==> src/rtl/enemy_wave_scheduler.sv <==
// Wave sequencer for the fly/spider/mosquito enemy groups: timed spawn pulses,
// wave-clear detection and the IDLE/SPAWN/PLAY/GAP/OVER/CLEAR game flow.
module enemy_wave_scheduler #(
    parameter int ENEMY_COUNT  = 23,
    parameter int GAP_FRAMES   = 120,
    parameter int PULSE_CYCLES = 4
) (
    input  logic                   i_clk25,
    input  logic                   i_reset,
    input  logic                   i_start,
    input  logic                   i_vsync,
    input  logic                   i_player_hit,
    input  logic [ENEMY_COUNT-1:0] i_enemy_alive_flat,
    output logic                   o_reset_fly,
    output logic                   o_reset_spider,
    output logic                   o_reset_mosquito,
    output logic [1:0]             o_wave,
    output logic [2:0]             o_state,
    output logic                   o_game_over,
    output logic                   o_game_clear
);

    localparam int FW = $clog2(GAP_FRAMES + 1);
    localparam int PW = (PULSE_CYCLES > 1) ? $clog2(PULSE_CYCLES) : 1;
    localparam logic [PW-1:0] PULSE_LAST = PW'(PULSE_CYCLES - 1);
    localparam logic [FW-1:0] GAP_LAST   = FW'(GAP_FRAMES - 1);

    typedef enum logic [2:0] {
        S_IDLE  = 3'd0,
        S_SPAWN = 3'd1,
        S_PLAY  = 3'd2,
        S_GAP   = 3'd3,
        S_OVER  = 3'd4,
        S_CLEAR = 3'd5
    } state_t;

    state_t          r_state;
    logic [1:0]      r_wave;
    logic [PW-1:0]   r_pulse_cnt;
    logic [FW-1:0]   r_frame_cnt;
    logic            r_armed;
    logic            r_start_s;
    logic            r_start_d;
    logic            r_vsync_d;
    logic [2:0]      r_pulse;
    logic            r_game_over;
    logic            r_game_clear;

    logic            w_start_edge;
    logic            w_frame_tick;
    logic [2:0]      w_grp_dead;
    logic            w_cur_dead;

    assign w_start_edge = r_start_s & ~r_start_d;
    assign w_frame_tick = ~i_vsync & r_vsync_d;

    for (genvar gi = 0; gi < 3; gi++) begin : g_grp
        localparam int LO = (gi == 0) ? 0  : (gi == 1) ? 17 : 21;
        localparam int HI = (gi == 0) ? 16 : (gi == 1) ? 20 : 22;
        assign w_grp_dead[gi] = ~|i_enemy_alive_flat[HI:LO];
    end

    always_comb begin
        w_cur_dead = 1'b0;
        case (r_wave)
            2'd0:    w_cur_dead = w_grp_dead[0];
            2'd1:    w_cur_dead = w_grp_dead[1];
            default: w_cur_dead = w_grp_dead[2];
        endcase
    end

    function automatic logic [2:0] pulse_sel(input logic [1:0] wave);
        return 3'b001 << wave;
    endfunction

    // Start samplers come out of reset as "pressed" so a button held through
    // reset release must be let go before it can start a game.
    always_ff @(posedge i_clk25 or posedge i_reset) begin
        if (i_reset) begin
            r_state      <= S_IDLE;
            r_wave       <= 2'd0;
            r_pulse_cnt  <= '0;
            r_frame_cnt  <= '0;
            r_armed      <= 1'b0;
            r_start_s    <= 1'b1;
            r_start_d    <= 1'b1;
            r_vsync_d    <= 1'b1;
            r_pulse      <= 3'b000;
            r_game_over  <= 1'b0;
            r_game_clear <= 1'b0;
        end else begin
            r_start_s <= i_start;
            r_start_d <= r_start_s;
            r_vsync_d <= i_vsync;
            case (r_state)
                S_IDLE, S_OVER, S_CLEAR: begin
                    if (w_start_edge) begin
                        r_state      <= S_SPAWN;
                        r_wave       <= 2'd0;
                        r_pulse_cnt  <= '0;
                        r_frame_cnt  <= '0;
                        r_armed      <= 1'b0;
                        r_pulse      <= pulse_sel(2'd0);
                        r_game_over  <= 1'b0;
                        r_game_clear <= 1'b0;
                    end
                end
                S_SPAWN: begin
                    if (r_pulse_cnt == PULSE_LAST) begin
                        r_state     <= S_PLAY;
                        r_pulse     <= 3'b000;
                        r_armed     <= 1'b0;
                        r_pulse_cnt <= '0;
                    end else begin
                        r_pulse_cnt <= r_pulse_cnt + PW'(1);
                    end
                end
                S_PLAY: begin
                    // Arming waits one frame so the controllers can raise alive bits.
                    if (w_frame_tick) r_armed <= 1'b1;
                    if (i_player_hit) begin
                        r_state     <= S_OVER;
                        r_game_over <= 1'b1;
                    end else if (r_armed && w_cur_dead) begin
                        if (r_wave == 2'd2) begin
                            r_state      <= S_CLEAR;
                            r_game_clear <= 1'b1;
                        end else begin
                            r_state     <= S_GAP;
                            r_frame_cnt <= '0;
                        end
                    end
                end
                S_GAP: begin
                    if (i_player_hit) begin
                        r_state     <= S_OVER;
                        r_game_over <= 1'b1;
                    end else if (w_frame_tick) begin
                        if (r_frame_cnt == GAP_LAST) begin
                            r_state     <= S_SPAWN;
                            r_wave      <= r_wave + 2'd1;
                            r_frame_cnt <= '0;
                            r_pulse_cnt <= '0;
                            r_pulse     <= pulse_sel(r_wave + 2'd1);
                        end else begin
                            r_frame_cnt <= r_frame_cnt + FW'(1);
                        end
                    end
                end
                default: r_state <= S_IDLE;
            endcase
        end
    end

    assign o_reset_fly      = r_pulse[0];
    assign o_reset_spider   = r_pulse[1];
    assign o_reset_mosquito = r_pulse[2];
    assign o_wave           = r_wave;
    assign o_state          = r_state;
    assign o_game_over      = r_game_over;
    assign o_game_clear     = r_game_clear;

endmodule
==> config.mk <==
export PLATFORM = asap7
export DESIGN_NAME = enemy_wave_scheduler
export DESIGN_NICKNAME = d
export VERILOG_FILES = /design/src/rtl/enemy_wave_scheduler.sv
export SDC_FILE = /design/constraint.sdc
export NUM_CORES = 1
export LEC_CHECK = 0
export BUFFER_PORTS_ARGS = -buffer_cell BUFx3_ASAP7_75t_R
export CORE_ASPECT_RATIO = 2
export CORE_MARGIN = 2
export CORE_UTILIZATION = 55
export CORNER = TC
export CTS_CLUSTER_DIAMETER = 15
export DETAILED_ROUTE_END_ITERATION = 6
export GPL_TIMING_DRIVEN = 0
export MAX_ROUTING_LAYER = M5
export PLACE_DENSITY = 0.82
export SLEW_MARGIN = 25
export SYNTH_ARGS = -nofsm -noshare
export SYNTH_HDL_FRONTEND = slang
export SYNTH_SLANG_ARGS = --single-unit
==> constraint.sdc <==
# times in ps, capacitances in fF
create_clock -name i_clk25 -period 418 [get_ports i_clk25]
set_clock_uncertainty 10 [all_clocks]
set_input_delay 0 -clock i_clk25 [delete_from_list [all_inputs] [get_ports i_clk25]]
set_output_delay 0 -clock i_clk25 [all_outputs]
set_load 1 [all_outputs]
==> qor.txt, run 1 <==
run status -> complete, but fails checks
violated checks -> hold timing
routability cong. -> 0.584
top cells by count, synth -> DFFASRHQNx1, INVx1, OR3x1
Synth warnings -> 1
cell area after synthesis -> 21.7 um^2
critical path type -> flop to flop
Remaining Overflow, GRT -> 0
RSZ-0062 raised after global routing -> no
Setup TNS -> 0 ps
fraction of layout cells with a size suffix above 1 -> 0.394
vias per cell -> 5.95
critical path depth in cells -> 7
CP Cell Sequence -> OR3x2, OR5x1, AND2x4, OR3x1, BUFx6f, OR5x1, OAI21x1
WP data required -> 439 ps
die width -> 8.44 um
M3 wire len -> 283 um
CTS root buffer -> BUFx2
H-tree depth -> 1
standard-cell rows -> 32
M2 wire length -> 161 um
end point of the critical path -> r_pulse[2]$_DFFE_PP0P_
final-report hold violation count -> 3
Worst Path Arrival -> 407 ps
FF-to-FF End -> r_pulse[2]$_DFFE_PP0P_
Most Frequent Cell on Critical Path -> OR5x1
Reg2Reg Setup Slack -> 32 ps
WL/cell -> 1.72 um
predominant post-synthesis flop cell -> DFFASRHQNx1
Crit-path slowest cell -> DFFASRHQNx1
switching part of the total power -> 0.441
flops & latches, synth -> 23
Worst Tran Pin Value -> 209 ps
port bufs -> 37
area growth from synthesis to layout -> 34.1%
CP delay by family, top -> simple AND/OR/NAND/NOR gates
count leader, synth -> DFFASRHQNx1
Crit Path Max Fanout -> 9
Pleak -> 21.4 nW
Initial Util -> 0.573
area of the core -> 37.8 um^2
Hold Slack -> -1.49 ps
Post-DP HPWL -> 413 um
register share of total power -> 0.264
clock latency at the later pin of the worst-skew pair -> 49 ps
maximum vdd drop -> 4200 uV
Clk network pwr share -> 0.075
total track usage -> 0.0771
FMAX -> 2590 MHz
Slew Limit Fails -> 0
CTS buffer count -> 3
reg2reg path depth -> 7
CTS max path bufs -> 2
vias in the first global route -> 1758
Antenna Nets Post-Route -> 0
drt drc -> 0
Post-Synthesis Cells -> 159
I/O Pins -> 38
DRT iter0 DRCs -> 35
DRT Pass-1 Iters -> 2
final worst path period share -> 0.923
CTS tree -> done
Die H -> 12.9 um
post-synthesis cell type count -> 30
MaxCap Viol Count -> 0
Final setup violation count -> 0
ANT cells -> 0
Post-synth ARST share -> 1.00
M4 wire len -> 52 um
combinational share of power -> 0.661
post-synth top area share -> 0.403
Crit Reg-Reg Startpoint -> r_frame_cnt[0]$_DFFE_PP0P_
Sinks on Clock Net -> 23
DR vias -> 1784
first-pass GRT wire length -> 831 um
HP Class -> input port to asynchronous set/reset pin
register area share after synthesis -> 0.403
Rel. slew slack -> 0.348
Nets -> 265
crit path launch -> r_frame_cnt[0]$_DFFE_PP0P_
CTS clock-pin slew for the worst setup and hold paths -> 38 ps
switching pwr -> 0.171 mW
largest net degree at the start of global routing -> 24
Int Pwr -> 0.216 mW
final WL -> 516 um
fill count -> 198
Startpoint Class -> flop
CP Buf/Inv Count -> 1
CP Capture Type -> flop
crit path time final -> 386 ps
Setup Fix Bufs, Post-CTS -> 0
pwr dens -> 13300 nW/um^2
syn avg cell area -> 0.136 um^2
CP peak stage delay -> 89 ps
Area contributors post-synth -> DFFASRHQNx1, OAI21x1, OR3x1
DIE AREA -> 109 um^2
cell accounting for the most synthesized area -> DFFASRHQNx1
kinds of logic (layout without fill, tap and decap cells):
family | Yosys count | count (layout) | synth area share
simple gates | 60 | 60 | 0.262
compound gates | 48 | 48 | 0.253
buf+inv | 27 | 82 | 0.0808
flops | 23 | 23 | 0.403
other cells | 1 | 23 | 0.00202
final cells by class:
cell class,instances,area (um^2),area share
multi-input combinational,108,11.1,0.384
buffer,8,0.889,0.0306
tap,64,1.87,0.0643
tie,23,1.01,0.0347
timing repair buffer,51,4.26,0.147
inverter,19,0.860,0.0296
sequential,23,8.72,0.300
clock buffer,4,0.292,0.0100
placed cells by master, fill, tap and decap left out, types with 9 or more instances in the layout:
master,count
AO21x1,10
BUFx2,21
BUFx3,38
DFFASRHQNx1,23
INVx1,17
OA21x2,9
OAI21x1,12
OR3x1,15
TIEHIx1,23
sequential cells by signal, summed over array words and instances, names as in the netlist:
name and flops:
o_game_clear 1, o_game_over 1, o_state 3, o_wave 2, r_armed 1, r_frame_cnt 7
r_pulse 3, r_pulse_cnt 2, r_start_d 1, r_start_s 1, r_vsync_d 1
routing by layer:
metal / GRT usage / share of wire
M7: - / 0
M6: - / 0
M3: 0.133 / 0.55
M4: 0.0147 / 0.10
M2: 0.114 / 0.31
M5: 0.0219 / 0.037
power by group through the flow:
stage                     clock (mW)  sequential [mW]  combinational (mW)
after floorplan                    0            0.102               0.204
after global placement             0            0.103               0.246
after detailed placement           0            0.104               0.249
after CTS                     0.0292            0.102               0.254
after global routing          0.0311            0.104               0.267
final                         0.0289            0.102               0.256
worst reg2reg max path, stage by stage, from the launching register on:
cell	delay (ps)
DFFASRHQNx1	89
OR3x2	56
OR5x1	66
AND2x4	29
OR3x1	32
BUFx6f	22
OR5x1	52
OAI21x1	11
stage by stage:
stage               power, mW  worst slack, ps   util  std cells  area (um^2)
floorplan               0.306             54.1      -        181         22.6
global placement        0.349             38.6  0.733        282         27.7
detailed placement      0.353             35.0  0.733        282         27.7
CTS                     0.385             34.0  0.766        299         29.0
global route            0.402             22.8  0.768        300         29.0
finish                  0.387             32.0  0.768        300         29.0
how the worst min path moves through the flow:
stage            start                    endpoint  slack (ps)  cells after the start
6_report       i_reset  r_pulse_cnt[1]$_DFFE_PP0P_          -1                      3
3_3_place_gp   i_start         r_start_s$_DFF_PP1_          -6                      1
2_1_floorplan  i_start         r_start_s$_DFF_PP1_         -20                      0
5_1_grt        i_reset  r_pulse_cnt[1]$_DFFE_PP0P_           3                      3
4_1_cts        i_start         r_start_s$_DFF_PP1_         0.6                      5
3_5_place_dp   i_start         r_start_s$_DFF_PP1_          -6                      1
timing repair:
item,CTS,global route
gates resized for setup,0,0
hold buffers,13,1
setup endpoints to repair,0,0
hold endpoints to repair,27,1
Power figures use the tool's default switching activity.
==> inputs of run 2 (changes only) <==
- MAX_ROUTING_LAYER: M5 -> unset
==> run 2 against run 1 <==
Compared with the run above: the flow still finishes with violations (hold timing); fmax is 0.11% lower; register-to-register slack hardly changed; sequential share of layout area did not move; count of clock-buffer cells in the layout did not move; global-route usage is 1.8 points lower; first-iteration DRC count up 20%; core utilization unchanged; worst setup slack lost 0.42 ps; wire length unchanged; non-clock buffer count unchanged; total power is essentially flat; worst hold slack got worse by 0.47 ps.
==> qor.txt, run 2 (same netlist as run 1, synthesis figures left out) <==
standard-cell rows -> 32 (unchanged)
CTS buffer count -> 3 (unchanged)
violated checks -> hold timing (unchanged)
pwr dens -> 13300 nW/um^2 (about the same)
DRT Pass-1 Iters -> 3 (was 2)
Sinks on Clock Net -> 23 (unchanged)
Worst Tran Pin Value -> 206 ps (was 209 ps)
drt drc -> 0 (unchanged)
MaxCap Viol Count -> 0 (unchanged)
vias per cell -> 5.94 (was 5.95)
port bufs -> 37 (unchanged)
CP Cell Sequence -> OR3x2, OR5x1, AND2x4, OR3x1, BUFx6f, OR5x1, OAI21x1 (unchanged)
HP Class -> input port to asynchronous set/reset pin (unchanged)
total track usage -> 0.0593 (was 0.0771)
Slew Limit Fails -> 0 (unchanged)
die width -> 8.44 um (unchanged)
largest net degree at the start of global routing -> 24 (unchanged)
first-pass GRT wire length -> 834 um (was 831 um)
Post-DP HPWL -> 413 um (unchanged)
M3 wire len -> 280 um (was 283 um)
Final setup violation count -> 0 (unchanged)
area growth from synthesis to layout -> 34.1% (unchanged)
Antenna Nets Post-Route -> 0 (unchanged)
Startpoint Class -> flop (unchanged)
Most Frequent Cell on Critical Path -> OR5x1 (unchanged)
DIE AREA -> 109 um^2 (unchanged)
M4 wire len -> 50 um (was 52 um)
CTS clock-pin slew for the worst setup and hold paths -> 38 ps (about the same)
I/O Pins -> 38 (unchanged)
area of the core -> 37.8 um^2 (unchanged)
fraction of layout cells with a size suffix above 1 -> 0.394 (unchanged)
CP delay by family, top -> simple AND/OR/NAND/NOR gates (unchanged)
total power -> 0.387 mW (about the same)
DRT iter0 DRCs -> 42 (was 35)
Crit Path Max Fanout -> 9 (unchanged)
Setup Fix Bufs, Post-CTS -> 0 (unchanged)
WL/cell -> 1.72 um (unchanged)
Worst Path Arrival -> 407 ps (about the same)
CTS tree -> done (unchanged)
RSZ-0062 raised after global routing -> no (unchanged)
Final Util -> 0.768 (unchanged)
final WL -> 516 um (unchanged)
WP data required -> 439 ps (about the same)
CP Capture Type -> flop (unchanged)
CP Buf/Inv Count -> 1 (unchanged)
Crit-path slowest cell -> DFFASRHQNx1 (unchanged)
M2 wire length -> 166 um (was 161 um)
FMAX -> 2590 MHz (about the same)
Largest Register -> r_frame_cnt (unchanged)
CP peak stage delay -> 90 ps (was 89 ps)
Pleak -> 21.4 nW (unchanged)
Initial Util -> 0.573 (unchanged)
DR vias -> 1781 (was 1784)
clock latency at the later pin of the worst-skew pair -> 49 ps (about the same)
Remaining Overflow, GRT -> 0 (unchanged)
maximum vdd drop -> 4210 uV (was 4200 uV)
routability cong. -> 0.552 (was 0.584)
critical path type -> flop to flop (unchanged)
final-report hold violation count -> 3 (unchanged)
Hold Slack -> -1.96 ps (was -1.49 ps)
H-tree depth -> 1 (unchanged)
Nets -> 265 (unchanged)
commonest non-fill, non-tap cell in the layout -> BUFx3 (unchanged)
Setup TNS -> 0 ps (unchanged)
crit path time final -> 386 ps (about the same)
vias in the first global route -> 1773 (was 1758)
most frequent cells in the layout -> BUFx3, DFFASRHQNx1, TIEHIx1, BUFx2, INVx1 (unchanged)
Die H -> 12.9 um (unchanged)
CTS root buffer -> BUFx2 (unchanged)
CTS max path bufs -> 2 (unchanged)
final worst path period share -> 0.924 (was 0.923)
max reg flops -> 7 (unchanged)
run status -> complete, but fails checks (unchanged)
ANT cells -> 0 (unchanged)
Rel. slew slack -> 0.356 (was 0.348)
run 2: cell counts in the layout (fill, tap and decap cells not counted):
No cell type changed its count.
run 2: area by class of cell:
type                            count  area [um^2]
Buffer                              8        0.889
Clock buffer                        4        0.292
Fill cell                         198         8.76
Inverter                           19        0.860
Multi-Input combinational cell    108         11.1
Sequential cell                    23         8.72
Tap cell                           64         1.87
Tie cell                           23         1.01
Timing Repair Buffer               51         4.26
run 2: worst register-to-register path, delay by kind of cell (launching register included):
family / cells / stage delay [ps]
AOI/OAI and AO/OA: 1 / 11
buffers and inverters: 1 / 22
DFF: 1 / 90
and+or+nand+nor: 5 / 235
run 2: routing by layer:
| metal | part of all wire | global-route usage |
|---|---|---|
| M2 | 0.32 | 0.114 |
| M3 | 0.54 | 0.134 |
| M4 | 0.097 | 0.0151 |
| M5 | 0.037 | 0.0216 |
| M6 | 0 | 0 |
| M7 | 0 | 0 |
run 2: power breakdown:
part	switching [mW]	internal [mW]	leakage (nW)
clock network	0.0192	0.00980	0.273
registers	0.0191	0.0832	3.66
logic	0.133	0.123	17.4
run 2: timing repair:
action | CTS | global route
hold endpoints to repair | 27 | 1
hold buffers | 13 | 1
gates resized for setup | 0 | 0
run 2: path summary, 6_finish.rpt:
path | start | to | slack, ps | depth (start not counted)
setup / recovery | r_frame_cnt[0]$_DFFE_PP0P_ | r_pulse[2]$_DFFE_PP0P_ | 32 | 7
hold / removal | i_reset | r_pulse_cnt[0]$_DFFE_PP0P_ | -2 | 3
setup reg to reg | r_frame_cnt[0]$_DFFE_PP0P_ | r_pulse[2]$_DFFE_PP0P_ | 32 | 7
hold reg to reg | r_pulse[1]$_DFFE_PP0P_ | r_pulse[1]$_DFFE_PP0P_ | 45 | 1
max in group asynchronous | i_reset | r_start_d$_DFF_PP1_ | 311 | 3
min in group i_clk25 | i_vsync | r_vsync_d$_DFF_PP1_ | 5 | 5
run 2: through the flow:
step / cells / cell area (um^2) / worst slack (ps)
floorplan: 181 / 22.6 / 54.1
finish: 300 / 29.0 / 31.6
global placement: 282 / 27.7 / 38.7
global route: 300 / 29.0 / 23.6
detailed placement: 282 / 27.7 / 35.0
CTS: 299 / 29.0 / 34.0
==> inputs of run 3 (changes only) <==
- RECOVER_POWER: unset -> 25
==> run 3 against run 2 <==
Compared with the run above: the flow still finishes with violations (hold timing); critical path depth unchanged; non-clock buffer count stayed put; worst setup slack got worse by 0.11 ps.
==> qor.txt, run 3 (same netlist as run 1, synthesis figures left out) <==
final instance area -> 29.0 um^2 (about the same)
Final setup violation count -> 0 (unchanged)
DRT iter0 DRCs -> 42 (unchanged)
FMAX -> 2590 MHz (about the same)
largest net degree at the start of global routing -> 24 (unchanged)
DR vias -> 1781 (unchanged)
HP Class -> input port to asynchronous set/reset pin (unchanged)
Hold Slack -> -0.689 ps (was -1.96 ps)
Most Frequent Cell on Critical Path -> OR5x1 (unchanged)
final worst path period share -> 0.925 (was 0.924)
Nets -> 265 (unchanged)
Setup TNS -> 0 ps (unchanged)
crit path time final -> 387 ps (was 386 ps)
Rel. slew slack -> 0.355 (was 0.356)
first-pass GRT wire length -> 834 um (unchanged)
area growth from synthesis to layout -> 33.9% (was 34.1%)
drt drc -> 0 (unchanged)
max reg flops -> 7 (unchanged)
Largest Register -> r_frame_cnt (unchanged)
standard-cell rows -> 32 (unchanged)
CTS tree -> done (unchanged)
Crit Path Max Fanout -> 9 (unchanged)
total power -> 0.387 mW (about the same)
maximum vdd drop -> 4210 uV (about the same)
Die H -> 12.9 um (unchanged)
area of the core -> 37.8 um^2 (unchanged)
DIE AREA -> 109 um^2 (unchanged)
vias per cell -> 5.94 (unchanged)
Pleak -> 21.3 nW (was 21.4 nW)
Reg2Reg Setup Slack -> 31 ps (was 32 ps)
RSZ-0062 raised after global routing -> no (unchanged)
WP data required -> 439 ps (about the same)
Placed Area -> 27.7 um^2 (unchanged)
CP Capture Type -> flop (unchanged)
Final Util -> 0.767 (was 0.768)
Remaining Overflow, GRT -> 0 (unchanged)
clock latency at the later pin of the worst-skew pair -> 49 ps (about the same)
final WL -> 517 um (was 516 um)
CTS buffer count -> 3 (unchanged)
violated checks -> hold timing (unchanged)
CP Cell Sequence -> OR3x2, OR5x1, AND2x4, OR3x1, BUFx6f, OR5x1, OAI21x1 (unchanged)
routability cong. -> 0.552 (unchanged)
Sinks on Clock Net -> 23 (unchanged)
CTS clock-pin slew for the worst setup and hold paths -> 38 ps (about the same)
Startpoint Class -> flop (unchanged)
post-route setup slack -> 31.5 ps (was 31.6 ps)
Slew Limit Fails -> 0 (unchanged)
total track usage -> 0.0593 (unchanged)
CTS root buffer -> BUFx2 (unchanged)
post_cts resized -> 0 (unchanged)
run status -> complete, but fails checks (unchanged)
die width -> 8.44 um (unchanged)
CTS max path bufs -> 2 (unchanged)
CP peak stage delay -> 90 ps (about the same)
critical path type -> flop to flop (unchanged)
I/O Pins -> 38 (unchanged)
ANT cells -> 0 (unchanged)
Initial Util -> 0.573 (unchanged)
Antenna Nets Post-Route -> 0 (unchanged)
final-report hold violation count -> 2 (was 3)
DRT Pass-1 Iters -> 3 (unchanged)
fraction of layout cells with a size suffix above 1 -> 0.394 (unchanged)
Post-Place Setup Slack -> 35.0 ps (unchanged)
vias in the first global route -> 1773 (unchanged)
most frequent cells in the layout -> BUFx3, BUFx2, DFFASRHQNx1, TIEHIx1, INVx1 (was BUFx3, DFFASRHQNx1, TIEHIx1, BUFx2, INVx1)
port bufs -> 37 (unchanged)
Post-DP HPWL -> 413 um (unchanged)
Worst Tran Pin Value -> 206 ps (about the same)
Worst Path Arrival -> 407 ps (about the same)
commonest non-fill, non-tap cell in the layout -> BUFx3 (unchanged)
MaxCap Viol Count -> 0 (unchanged)
WL/cell -> 1.72 um (about the same)
Crit-path slowest cell -> DFFASRHQNx1 (unchanged)
H-tree depth -> 1 (unchanged)
pwr dens -> 13300 nW/um^2 (about the same)
-- run 3: path summary, 6_finish.rpt --
kind,startpoint,to,depth (start not counted)
setup / recovery,r_frame_cnt[0]$_DFFE_PP0P_,r_pulse[2]$_DFFE_PP0P_,7
hold / removal,i_reset,r_pulse_cnt[0]$_DFFE_PP0P_,3
setup reg to reg,r_frame_cnt[0]$_DFFE_PP0P_,r_pulse[2]$_DFFE_PP0P_,7
hold reg to reg,r_pulse[1]$_DFFE_PP0P_,r_pulse[1]$_DFFE_PP0P_,1
max in group asynchronous,i_reset,r_start_d$_DFF_PP1_,3
min in group i_clk25,i_vsync,r_vsync_d$_DFF_PP1_,5
-- run 3: power breakdown --
group | switching [mW] | internal, mW
clock | 0.0193 | 0.00980
combinational | 0.133 | 0.123
sequential | 0.0191 | 0.0832
total | 0.171 | 0.216
-- run 3: what timing repair did --
action / in CTS / in global routing
hold buffers: 13 / 1
endpoints found under the hold margin: 27 / 1
setup buffers: 0 / 0
-- run 3: final cells by class --
| cell class | instances | area, um^2 |
|---|---|---|
| multi-input combinational | 108 | 11.1 |
| sequential | 23 | 8.72 |
| fill | 200 | 8.79 |
| tie | 23 | 1.01 |
| tap | 64 | 1.87 |
| inverter | 19 | 0.860 |
| timing repair buffer | 51 | 4.23 |
| buffer | 8 | 0.889 |
| clock buffer | 4 | 0.292 |
-- run 3: stage by stage --
stage / cells / hold WS [ps]
floorplan: 181 / -20.4
global placement: 282 / -5.86
detailed placement: 282 / -5.77
CTS: 299 / 0.632
global route: 300 / 3.86
finish: 300 / -0.689
-- run 3: critical path, delay by kind of cell (launching register included) --
family                 cells  cell delay, ps
buffers and inverters      1              22
DFF                        1              90
AOI/OAI and AO/OA          1              11
and+or+nand+nor            5             233
-- run 3: layer usage --
metal / global-route usage / up-vias / wire, um
M1: - / 701 / -
M3: 0.134 / 109 / 281
M4: 0.0151 / 16 / 50
M7: 0 / - / 0
M5: 0.0216 / 0 / 19
M2: 0.114 / 955 / 166
M6: 0 / 0 / 0
